[config.mk]
export PLATFORM = ihp-sg13g2
export DESIGN_NAME = elevator_car_responder
export DESIGN_NICKNAME = d
export VERILOG_FILES = /design/src/rtl/elevator_car_responder_pkg.sv /design/src/rtl/elevator_door_actuator.sv /design/src/rtl/elevator_car_responder.sv
export SDC_FILE = /design/constraint.sdc
export NUM_CORES = 1
export LEC_CHECK = 0
export ABC_AREA = 1
export BUFFER_PORTS_ARGS = -buffer_cell sg13g2_buf_2
export CORE_MARGIN = 22
export CORE_UTILIZATION = 55
export CTS_BUF_LIST = sg13g2_buf_2 sg13g2_buf_4 sg13g2_buf_8
export DETAILED_ROUTE_END_ITERATION = 10
export PLACE_DENSITY = 0.79
export SYNTH_ARGS = -nofsm -noshare
export SYNTH_HDL_FRONTEND = slang
export SYNTH_SLANG_ARGS = --single-unit
[constraint.sdc]
create_clock -name clock -period 1.2 [get_ports clock]
set_input_delay 0 -clock clock [delete_from_list [all_inputs] [get_ports clock]]
set_output_delay 0 -clock clock [all_outputs]
set_load 0.005 [all_outputs]
[src/rtl/elevator_car_responder_pkg.sv]
// Shared elevator definitions: car/door state encodings, door_state codes and sizing helpers.
package elevator_car_responder_pkg;

  localparam int unsigned NumFloorsDefault = 11;
  localparam int unsigned FloorW           = 4;

  typedef enum logic [1:0] {
    CarIdle   = 2'b00,
    CarUp     = 2'b01,
    CarDown   = 2'b10,
    CarHalted = 2'b11
  } car_state_e;

  // Values double as the external door_state codes.
  typedef enum logic [1:0] {
    DoorClosed  = 2'b00,
    DoorOpening = 2'b01,
    DoorOpen    = 2'b10,
    DoorClosing = 2'b11
  } door_state_e;

  function automatic int unsigned cnt_width(int unsigned limit);
    return (limit > 1) ? $clog2(limit) : 1;
  endfunction

endpackage

[src/rtl/elevator_door_actuator.sv]
// Door stroke FSM: timed open/close strokes with position-continuous reversal while closing.
module elevator_door_actuator
  import elevator_car_responder_pkg::*;
#(
  parameter int unsigned DOOR_TRAVEL_CYCLES = 8
) (
  input  logic        clk_i,
  input  logic        rst_i,
  input  logic        open_cmd_i,
  input  logic        close_cmd_i,
  input  logic        power_on_i,
  input  logic        open_allow_i,
  output door_state_e state_o
);

  localparam int unsigned     CntW   = cnt_width(DOOR_TRAVEL_CYCLES);
  localparam logic [CntW-1:0] CntMax = CntW'(DOOR_TRAVEL_CYCLES - 1);

  door_state_e     state_q, state_d;
  logic [CntW-1:0] cnt_q, cnt_d;

  always_comb begin
    state_d = state_q;
    cnt_d   = cnt_q;
    // Without power the door neither accepts commands nor moves.
    if (power_on_i) begin
      case (state_q)
        DoorClosed: begin
          if (open_cmd_i && open_allow_i) begin
            state_d = DoorOpening;
            cnt_d   = '0;
          end
        end
        DoorOpening: begin
          if (cnt_q == CntMax) begin
            state_d = DoorOpen;
            cnt_d   = '0;
          end else begin
            cnt_d = cnt_q + CntW'(1);
          end
        end
        DoorOpen: begin
          if (close_cmd_i && !open_cmd_i) begin
            state_d = DoorClosing;
            cnt_d   = '0;
          end
        end
        DoorClosing: begin
          if (open_cmd_i) begin
            state_d = DoorOpening;
            cnt_d   = CntMax - cnt_q;
          end else if (cnt_q == CntMax) begin
            state_d = DoorClosed;
            cnt_d   = '0;
          end else begin
            cnt_d = cnt_q + CntW'(1);
          end
        end
        default: state_d = DoorClosed;
      endcase
    end
  end

  always_ff @(posedge clk_i) begin
    if (rst_i) begin
      state_q <= DoorClosed;
      cnt_q   <= '0;
    end else begin
      state_q <= state_d;
      cnt_q   <= cnt_d;
    end
  end

  assign state_o = state_q;

endmodule

[src/rtl/elevator_car_responder.sv]
// Elevator car responder: car travel FSM with halt/resume and command interlocks, plus door actuator.
module elevator_car_responder
  import elevator_car_responder_pkg::*;
#(
  parameter int unsigned NUM_FLOORS          = NumFloorsDefault,
  parameter int unsigned FLOOR_TRAVEL_CYCLES = 16,
  parameter int unsigned DOOR_TRAVEL_CYCLES  = 8
) (
  input  logic              clock,
  input  logic              reset,
  input  logic              move_up,
  input  logic              move_down,
  input  logic              door_open_cmd,
  input  logic              door_close_cmd,
  input  logic              emergency_stop,
  input  logic              power_on,
  output logic [FloorW-1:0] current_floor,
  output logic              at_floor_pulse,
  output logic              car_moving,
  output logic              car_direction,
  output logic [1:0]        door_state,
  output logic              interlock_fault
);

  localparam int unsigned       CntW     = cnt_width(FLOOR_TRAVEL_CYCLES);
  localparam logic [CntW-1:0]   CntMax   = CntW'(FLOOR_TRAVEL_CYCLES - 1);
  localparam logic [FloorW-1:0] FloorTop = FloorW'(NUM_FLOORS - 1);

  car_state_e        state_q, state_d;
  logic [CntW-1:0]   cnt_q, cnt_d;
  logic [FloorW-1:0] floor_q, floor_d;
  logic              dir_q, dir_d;
  logic              resume_q, resume_d;
  logic              moving_q, moving_d;
  logic              pulse_q, pulse_d;
  logic              fault_q, fault_d;
  door_state_e       door_q;
  logic              halt, door_closed, door_allow;

  assign halt        = emergency_stop || !power_on;
  assign door_closed = (door_q == DoorClosed);
  // Door may only open while the car sits exactly at a floor.
  assign door_allow  = (state_q == CarIdle) || ((state_q == CarHalted) && (cnt_q == '0));

  always_comb begin
    state_d  = state_q;
    cnt_d    = cnt_q;
    floor_d  = floor_q;
    dir_d    = dir_q;
    resume_d = resume_q;
    pulse_d  = 1'b0;
    fault_d  = door_open_cmd && ((state_q == CarUp) || (state_q == CarDown));
    case (state_q)
      CarIdle: begin
        resume_d = 1'b0;
        if (halt) begin
          state_d = CarHalted;
        end else if (move_up || move_down) begin
          if ((move_up && move_down) || !door_closed || (move_up && (floor_q == FloorTop)) ||
              (move_down && (floor_q == '0))) begin
            fault_d = 1'b1;
          end else if (!door_open_cmd) begin
            // A simultaneous door open request takes precedence over starting travel.
            state_d = move_up ? CarUp : CarDown;
            dir_d   = move_up;
            cnt_d   = '0;
          end
        end
      end
      CarUp: begin
        if (halt) begin
          state_d  = CarHalted;
          resume_d = 1'b1;
        end else if (cnt_q == CntMax) begin
          pulse_d = 1'b1;
          cnt_d   = '0;
          floor_d = floor_q + FloorW'(1);
          if (!move_up || (floor_d == FloorTop)) state_d = CarIdle;
        end else begin
          cnt_d = cnt_q + CntW'(1);
        end
      end
      CarDown: begin
        if (halt) begin
          state_d  = CarHalted;
          resume_d = 1'b1;
        end else if (cnt_q == CntMax) begin
          pulse_d = 1'b1;
          cnt_d   = '0;
          floor_d = floor_q - FloorW'(1);
          if (!move_down || (floor_d == '0)) state_d = CarIdle;
        end else begin
          cnt_d = cnt_q + CntW'(1);
        end
      end
      CarHalted: begin
        // An open door during the halt (only possible at count 0) cancels the resume.
        if (!halt) begin
          if (resume_q && door_closed) state_d = dir_q ? CarUp : CarDown;
          else                         state_d = CarIdle;
        end
      end
      default: state_d = CarIdle;
    endcase
    moving_d = (state_d == CarUp) || (state_d == CarDown);
  end

  always_ff @(posedge clock) begin
    if (reset) begin
      state_q  <= CarIdle;
      cnt_q    <= '0;
      floor_q  <= '0;
      dir_q    <= 1'b1;
      resume_q <= 1'b0;
      moving_q <= 1'b0;
      pulse_q  <= 1'b0;
      fault_q  <= 1'b0;
    end else begin
      state_q  <= state_d;
      cnt_q    <= cnt_d;
      floor_q  <= floor_d;
      dir_q    <= dir_d;
      resume_q <= resume_d;
      moving_q <= moving_d;
      pulse_q  <= pulse_d;
      fault_q  <= fault_d;
    end
  end

  elevator_door_actuator #(
    .DOOR_TRAVEL_CYCLES(DOOR_TRAVEL_CYCLES)
  ) u_door (
    .clk_i       (clock),
    .rst_i       (reset),
    .open_cmd_i  (door_open_cmd),
    .close_cmd_i (door_close_cmd),
    .power_on_i  (power_on),
    .open_allow_i(door_allow),
    .state_o     (door_q)
  );

  assign current_floor   = floor_q;
  assign at_floor_pulse  = pulse_q;
  assign car_moving      = moving_q;
  assign car_direction   = dir_q;
  assign door_state      = door_q;
  assign interlock_fault = fault_q;

endmodule

==> out/qor.yml, run 1 <==
cts:
  clockRootBuffer: "buf_2"
  path_clk_slew_ns: 0.06
  insertion_delay_ns: 0.19
  numCtsBuffers: 5
  cts_tree: "done"
  clock_path_buffers: 2
  cts_sinks: 20
  h-tree-depth: 2
drt:
  vias: 1303
  drtAntennaViolNets: 0
  first_iter_violations: 125
  post_drt_wl_per_cell_um: 20.3
  drc: 0
  wl_metal4_um: 328
  viasPerCell: 5.62
  dr_wl_metal3_mm: 1.86
  drt_first_pass_iters: 4
  routed_wl_mm: 4.70
  wl_metal2_mm: 2.50
timing:
  hold_violations: 0
  slew_viol_final: 0
  worstMarginPinSlew_ns: 0.189
  clock_skew_ns: 0.00618
  drv_fanout: 0
  setup_viol: 0
  fmax_ghz: 0.875
  post-route-period-util_pct: 95.3
  slew_headroom_pct: 92.5
  period_minus_slack_ns: 1.14
grt:
  grt-ovfl-total: 0
  grt_usage_pct: 5.49
  grt_pass1_wl_mm: 7.26
  grt_pass1_vias: 1183
  grt_max_degree: 9
  antenna_found_initial: 0
layout:
  fin_area_um2: 2810
  final_common_cell: "inv_1"
  fillers: 202
  syn2layout_area_growth_pct: 24.4
  stdcell_count: 232
  final_cell_mix: "25 x inv_1, 23 x nand2_1, 22 x buf_2"
  fin_nets: 242
  drive_gt1_share_pct: 25.4
  diodes: 0
pwr:
  p_per_area_nw_per_um2: 508
  combPwrFrac_pct: 16.9
  total_power_mw: 1.43
  switching_share_pct: 21.6
  ir_drop_v: 0.00629
  netSwitchingPower_uw: 308
  seq_power_share_pct: 67.9
  power.share.clock_pct: 15.3
  internal_power_mw: 1.12
  p_leak_nw: 77.1
die:
  die_area_um2: 11700
  die_h_um: 108
  core_region_area_um2: 3860
  die_width_um: 108
  row_count: 16
  initial_core_util_pct: 58.5
  io_pins: 18
  num_tap_cells: 0
worst_setup_path:
  crit_fanout: 5
  critPathKind: "flip-flop to flip-flop"
  crit_top_cell: "nand2_2"
  max_stage_delay_ns: 0.21
  endpoint_kind: "flip-flop"
  crit_start: "state_q[0]"
  cp.arrival_ns: 1.20
  required_ns: 1.26
  start_kind: "flip-flop"
  crit_path_cell_trace: "inv_1, nand2_2, o21ai_1, nand3_1, nand2b_1, nand2_2, nor2b_2, a21oi_1, nor3_2"
  cp_slowest_cell: "dfrbpq_2"
  r2r-start: "state_q[0]"
outcome:
  status: "finished, final reports clean"
place:
  place_hpwl_mm: 3.40
  placed_cells: 212
  placed_cell_area_um2: 2560
  port_buffers: 17
  gp_congestion: 0.507
synthesis:
  synth_comb_area_leader: "simple AND/OR/NAND/NOR gates"
  synth_xor_area_share_pct: 1.29
  syn_inst: 174
  yosys-mux-area-fraction_pct: 0
  syn_area_um2: 2260
  synth-seq-area-share_pct: 43.4
  synth-simple-area-share_pct: 28.6
  yosysWarningCount: 1
  synth_seq_cells: 20
  ys_types: 26
  synth_compound_area_share_pct: 17.9
  avgSynthCellArea_um2: 13.0
flow_run:
  maxCapViolCount: 0
worst_hold_path:
  hp-class: "input port to flip-flop"
  min_from: "door_open_cmd"
-- power groups by stage --
stage	sequential, mW	clock (mW)	combinational, mW
3_3_place_gp	0.975	0	0.197
3_5_place_dp	0.977	0	0.203
6_report	0.969	0.218	0.240
2_1_floorplan	0.972	0	0.146
4_1_cts	0.961	0.230	0.209
5_1_grt	0.969	0.257	0.268
-- routing by layer --
layer / global-route usage, % / share of wire, % / vias to the layer above
Metal4: 0 / 7.0 / 2
Metal5: 0 / 0.38 / -
Metal2: 15.2 / 53 / 569
Metal3: 7.76 / 39 / 53
Metal1: - / - / 679
-- metrics by stage --
step	utilization [%]	setup TNS, ns	setup WS (ns)	hold slack, ns
4_1_cts	68.0	0	0.0159	0.0207
3_3_place_gp	66.4	0	0.0879	0.195
3_5_place_dp	66.4	0	0.0215	0.200
2_1_floorplan	-	0	0.206	0.0586
5_1_grt	72.7	-0.154	-0.0312	0.0139
6_report	72.7	0	0.0567	0.0355
-- registers in the layout, indices dropped and copies added (netlist names) --
register,flops
cnt_q,4
current_floor,4
u_door.cnt_q,3
state_q,2
u_door.state_o,2
at_floor_pulse,1
car_direction,1
car_moving,1
interlock_fault,1
resume_q,1
-- worst max-delay path, delay by kind of cell (launching register included) --
kind / cells / cell delay [ns]
AOI/OAI and AO/OA: 2 / 0.17
buffers and inverters: 1 / 0.09
and+or+nand+nor: 6 / 0.54
DFF: 1 / 0.21
-- cell usage after synthesis --
library cell	instances	share of area, %
inv_1	27	6.5
nand2_1	27	8.7
a21oi_1	21	8.4
dfrbpq_1	20	43
nor2_1	17	5.5
o21ai_1	17	6.8
nor3_1	10	4.0
nor2_2	5	2.4
nand3_1	4	1.6
a22oi_1	3	1.4
nand2_2	3	1.4
and3_1	2	1.1
inv_2	2	0.64
inv_4	2	0.96
nand2b_1	2	0.80
nand4_1	2	0.96
a21o_1	1	0.56
a221oi_1	1	0.64
and2_1	1	0.40
buf_1	1	0.32
nor2b_1	1	0.40
nor2b_2	1	0.56
nor3_2	1	0.72
tiehi	1	0.32
xnor2_1	1	0.64
xor2_1	1	0.64
-- path summary, 6_finish.rpt --
path                        to  slack, ns  cells after the start
min reg2reg           cnt_q[2]       0.29                      2
max          u_door.state_o[1]       0.06                      9
max reg2reg  u_door.state_o[1]       0.06                      9
min            interlock_fault       0.04                      3
-- cells by family (layout without fill, tap and decap cells) --
family | after synthesis | after routing
xor gates and xnor gates | 2 | 2
other | 1 | 20
DFF | 20 | 20
AOI/OAI and AO/OA | 43 | 43
buffers and inverters | 32 | 71
and+or+nand+nor | 76 | 76
-- cell type report --
class | count | area [um2] | share of cell area, %
clock buffer | 5 | 45.4 | 1.62
multi-input combinational | 121 | 1130 | 40.4
sequential | 20 | 994 | 35.4
inverter | 31 | 187 | 6.66
tie | 20 | 145 | 5.17
timing repair buffer | 35 | 301 | 10.7
-- timing repair --
action,CTS,global route
gates resized for setup,1,21
setup endpoints to repair,1,16
hold endpoints to repair,3,0
gates cloned,0,0
hold buffers,1,0
setup buffers,0,15
pin swaps,0,10
Note: power is estimated with default switching activity, not from simulation.
==> run 2: changes to the inputs <==
==> constraint.sdc (replaced) <==
create_clock -name clock -period 1.4 [get_ports clock]
set_input_delay 0 -clock clock [delete_from_list [all_inputs] [get_ports clock]]
set_output_delay 0 -clock clock [all_outputs]
set_load 0.005 [all_outputs]
==> out/qor.yml, run 2 (synthesized netlist as in run 1, its figures left out) <==
drt:
  drt_first_pass_iters: 4  # unchanged
  viasPerCell: 5.63  # +0.21%
  drtAntennaViolNets: 0  # unchanged
  vias: 1210  # -7.1%
  drc: 0  # unchanged
  post_drt_wl_per_cell_um: 19.2  # -5.1%
  routed_wl_mm: 4.14  # -12%
  first_iter_violations: 120  # -4.0%
cts:
  numCtsBuffers: 5  # unchanged
  cts_sinks: 20  # unchanged
  clock_path_buffers: 2  # unchanged
  h-tree-depth: 2  # unchanged
  hold_buffers: 0  # -1
  cts_tree: "done"
  insertion_delay_ns: 0.19  # about the same
  cts_setup_buffers: 0  # unchanged
  path_clk_slew_ns: 0.06  # about the same
  clockRootBuffer: "buf_2"
  ctsResizeCount: 0  # -1
layout:
  fin_nets: 225  # -7.0%
  diodes: 0  # unchanged
  drive_gt1_share_pct: 16.7  # -8.7 points
  fin_util_pct: 67.2  # -5.5 points
  multi_input_area_um2: 1080  # -4.8%
  final_cell_mix: "27 x inv_1, 27 x nand2_1, 22 x buf_2"
  syn2layout_area_growth_pct: 15.0
  seq_area_um2: 980  # -1.5%
  fillers: 205  # +1.5%
  stdcell_count: 215  # -7.3%
die:
  die_area_um2: 11700  # unchanged
  die_h_um: 108  # unchanged
  core_region_area_um2: 3860  # unchanged
  initial_core_util_pct: 58.5  # unchanged
  die_width_um: 108  # unchanged
  num_tap_cells: 0  # unchanged
  row_count: 16  # unchanged
  io_pins: 18  # unchanged
grt:
  grt_usage_pct: 5.02  # -0.47 points
  antenna_found_initial: 0  # unchanged
  grt_pass1_vias: 1135  # -4.1%
  grt-ovfl-total: 0  # unchanged
  grt_max_degree: 9  # unchanged
  grt_pass1_wl_mm: 6.58  # -9.4%
worst_hold_path:
  hp-class: "input port to flip-flop"
timing:
  slew_viol_final: 0  # unchanged
  worstMarginPinSlew_ns: 0.269  # +0.0808 ns
  finalSetupTns_ns: 0  # unchanged
  clock_skew_ns: 0.0136  # +0.00738 ns
  whs_ns: 0.0120  # -0.0234 ns
  hold_violations: 0  # unchanged
  period_minus_slack_ns: 1.24  # +0.0971 ns
  fmax_ghz: 0.806  # -7.8%
  rsz0062_at_grt: "false"
  slew_headroom_pct: 89.3  # -3.2 points
  post-route-period-util_pct: 88.6  # -6.7 points
  drv_fanout: 0  # unchanged
  setup_viol: 0  # unchanged
pwr:
  total_power_mw: 1.19  # -17%
  p_leak_nw: 89.0  # +16%
  p_per_area_nw_per_um2: 458  # -9.9%
  ir_drop_v: 0.00380  # -40%
place:
  place_hpwl_mm: 3.28  # -3.6%
  placed_cells: 210  # -0.94%
  gp_congestion: 0.507  # about the same
  port_buffers: 17  # unchanged
flow_run:
  maxCapViolCount: 0  # unchanged
worst_setup_path:
  cp.arrival_ns: 1.31  # +0.11 ns
  critPathKind: "flip-flop to flip-flop"
  start_kind: "flip-flop"
  crit_fanout: 6  # +1
  endpoint_kind: "flip-flop"
  required_ns: 1.47  # +0.21 ns
outcome:
  status: "finished, final reports clean"
## run 2: per-layer routing
layer	wire length [um]	up-vias	global-route usage (%)
Metal1	-	641	-
Metal2	2210	529	13.3
Metal3	1720	40	7.40
Metal4	204	0	0.162
Metal5	0	-	0
## run 2: power breakdown
part	total (mW)	switching [mW]	internal, mW
registers	0.825	0.0195	0.805
clock network	0.188	0.117	0.0711
logic	0.175	0.113	0.0620
## run 2: layout make-up
cell class / instances / share of cell area, %
inverter: 31 / 7.06
clock buffer: 5 / 1.75
sequential: 20 / 37.8
multi-input combinational: 121 / 41.6
timing repair buffer: 18 / 6.22
tie: 20 / 5.59
## run 2: through the flow
stage	area [um2]	setup WS, ns
2_1_floorplan	2400	0.406
3_3_place_gp	2550	0.264
3_5_place_dp	2550	0.184
4_1_cts	2590	0.161
5_1_grt	2590	0.0575
6_report	2590	0.160
## run 2: worst max-delay path, cell delays in order (launching register included)
cell	delay [ns]
dfrbpq_1	0.23
inv_1	0.08
nand2_2	0.11
nor3_2	0.12
nand4_1	0.28
nand2_2	0.13
o21ai_1	0.07
o21ai_1	0.05
nor2_1	0.05
## run 2: worst paths after layout
path | from | end | slack, ns | cells past startpoint
setup / recovery | state_q[0] | cnt_q[1] | 0.16 | 8
hold reg to reg | cnt_q[2] | cnt_q[2] | 0.29 | 2
hold / removal | reset | cnt_q[1] | 0.01 | 2
setup reg to reg | state_q[0] | cnt_q[1] | 0.16 | 8
==> run 3: changes to the inputs <==
--- a/config.mk
+++ b/config.mk
@@ -6,7 +6,7 @@
 export NUM_CORES = 1
 export LEC_CHECK = 0
 export ABC_AREA = 1
-export BUFFER_PORTS_ARGS = -buffer_cell sg13g2_buf_2
+export BUFFER_PORTS_ARGS = -buffer_cell sg13g2_buf_4
 export CORE_MARGIN = 22
 export CORE_UTILIZATION = 55
 export CTS_BUF_LIST = sg13g2_buf_2 sg13g2_buf_4 sg13g2_buf_8
==> out/qor.yml, run 3 (synthesized netlist as in run 1, its figures left out) <==
drt:
  wl_metal4_um: 242  # +19%
  viasPerCell: 5.71  # +1.5%
  dr_wl_metal3_mm: 1.72  # -0.17%
  vias: 1234  # +2.0%
  drtAntennaViolNets: 0  # unchanged
  post_drt_wl_per_cell_um: 19.3  # +0.40%
  routed_wl_mm: 4.17  # +0.87%
  highest_layer: "Metal4"
  wl_metal2_mm: 2.22  # about the same
  first_iter_violations: 108  # -10%
  drc: 0  # unchanged
  drt_first_pass_iters: 4  # unchanged
layout:
  final_cell_mix: "27 x inv_1, 27 x nand2_1, 21 x a21oi_1"
  stdcell_count: 216  # +0.47%
  drive_gt1_share_pct: 16.7  # -0.078 points
  diodes: 0  # unchanged
  fin_util_pct: 70.0  # +2.8 points
  fin_nets: 226  # +0.44%
  syn2layout_area_growth_pct: 19.8
cts:
  cts_setup_buffers: 0  # unchanged
  h-tree-depth: 2  # unchanged
  cts_sinks: 20  # unchanged
  ctsResizeCount: 0  # unchanged
  path_clk_slew_ns: 0.06  # about the same
  numCtsBuffers: 5  # unchanged
  clock_path_buffers: 2  # unchanged
  hold_buffers: 1  # +1
  clockRootBuffer: "buf_2"
  cts_tree: "done"
  insertion_delay_ns: 0.20  # about the same
pwr:
  p_leak_nw: 86.7  # -2.6%
  ir_drop_v: 0.00290  # -24%
  p_per_area_nw_per_um2: 443  # -3.3%
grt:
  grt-ovfl-total: 0  # unchanged
  grt_usage_pct: 5.30  # +0.28 points
  grt_pass1_wl_mm: 6.96  # +5.8%
  grt_max_degree: 9  # unchanged
  grt_pass1_vias: 1152  # +1.5%
  antenna_found_initial: 0  # unchanged
place:
  placed_cells: 210  # unchanged
  gp_congestion: 0.506  # -0.26%
  place_hpwl_mm: 3.36  # +2.7%
  port_buffers: 17  # unchanged
die:
  num_tap_cells: 0  # unchanged
  die_h_um: 108  # unchanged
  core_region_area_um2: 3860  # unchanged
  die_width_um: 108  # unchanged
  initial_core_util_pct: 58.5  # unchanged
  row_count: 16  # unchanged
  die_area_um2: 11700  # unchanged
  io_pins: 18  # unchanged
worst_setup_path:
  worst-path-buf-inv: 1  # unchanged
  required_ns: 1.48  # about the same
  crit_fanout: 6  # unchanged
  max_stage_delay_ns: 0.26  # -0.02 ns
  cp_slowest_cell: "dfrbpq_1"
  start_kind: "flip-flop"
  endpoint_kind: "flip-flop"
  crit_path_cell_trace: "inv_1, nand2_1, nor2_1, nor2_2, nand4_1, nand2_2, o21ai_1, o21ai_1, nor2_1"
  cp.arrival_ns: 1.28  # -0.03 ns
  critPathTopFamily: "simple AND/OR/NAND/NOR gates"
  critPathKind: "flip-flop to flip-flop"
timing:
  slew_viol_final: 0  # unchanged
  finalSetupTns_ns: 0  # unchanged
  setup_viol: 0  # unchanged
  drv_fanout: 0  # unchanged
  fmax_ghz: 0.832  # +3.2%
  clock_skew_ns: 0.00973  # -0.00383 ns
  worstMarginPinSlew_ns: 0.239  # -0.0304 ns
  slew_headroom_pct: 90.5  # +1.2 points
  rsz0062_at_grt: "false"
  post-route-period-util_pct: 85.9  # -2.8 points
  period_minus_slack_ns: 1.20  # -0.0385 ns
  hold_violations: 0  # unchanged
outcome:
  status: "finished, final reports clean"
flow_run:
  maxCapViolCount: 0  # unchanged
worst_hold_path:
  hp-class: "input port to flip-flop"
-- run 3: layer usage --
metal / track usage (%) / up-vias
Metal5: 0 / -
Metal4: 0 / 0
Metal3: 7.79 / 51
Metal2: 14.3 / 534
Metal1: - / 649
-- run 3: path summary, 6_finish.rpt --
kind / to / cells after the start / start / slack, ns
max reg2reg: cnt_q[0] / 9 / current_floor[2] / 0.20
min reg2reg: cnt_q[2] / 2 / cnt_q[2] / 0.29
min: interlock_fault / 3 / door_open_cmd / 0.01
max: cnt_q[0] / 9 / current_floor[2] / 0.20
-- run 3: layout make-up --
| type | instances | area, um2 |
|---|---|---|
| Inverter | 31 | 183 |
| Clock buffer | 5 | 45.4 |
| Fill cell | 193 | 1160 |
| Tie cell | 20 | 145 |
| Timing Repair Buffer | 19 | 270 |
| Multi-Input combinational cell | 121 | 1080 |
| Sequential cell | 20 | 980 |
-- run 3: worst min-delay path, stage by stage --
cell     delay (ns)
buf_4          0.07
o21ai_1        0.04
a21oi_1        0.06
-- run 3: report_power, final --
part	switching, mW	internal [mW]
clock network	0.115	0.0710
logic	0.114	0.0718
registers	0.0199	0.806
total	0.248	0.948
-- run 3: stage by stage --
step	worst slack [ns]	total power, mW	hold WS, ns	instance area (um2)
after floorplan	0.406	0.959	0.0586	2400
after global placement	0.282	1.01	0.169	2640
after detailed placement	0.258	1.02	0.172	2640
after CTS	0.225	1.20	0.00595	2700
after global routing	0.0580	1.25	0.0235	2700
final	0.198	1.20	0.0132	2700
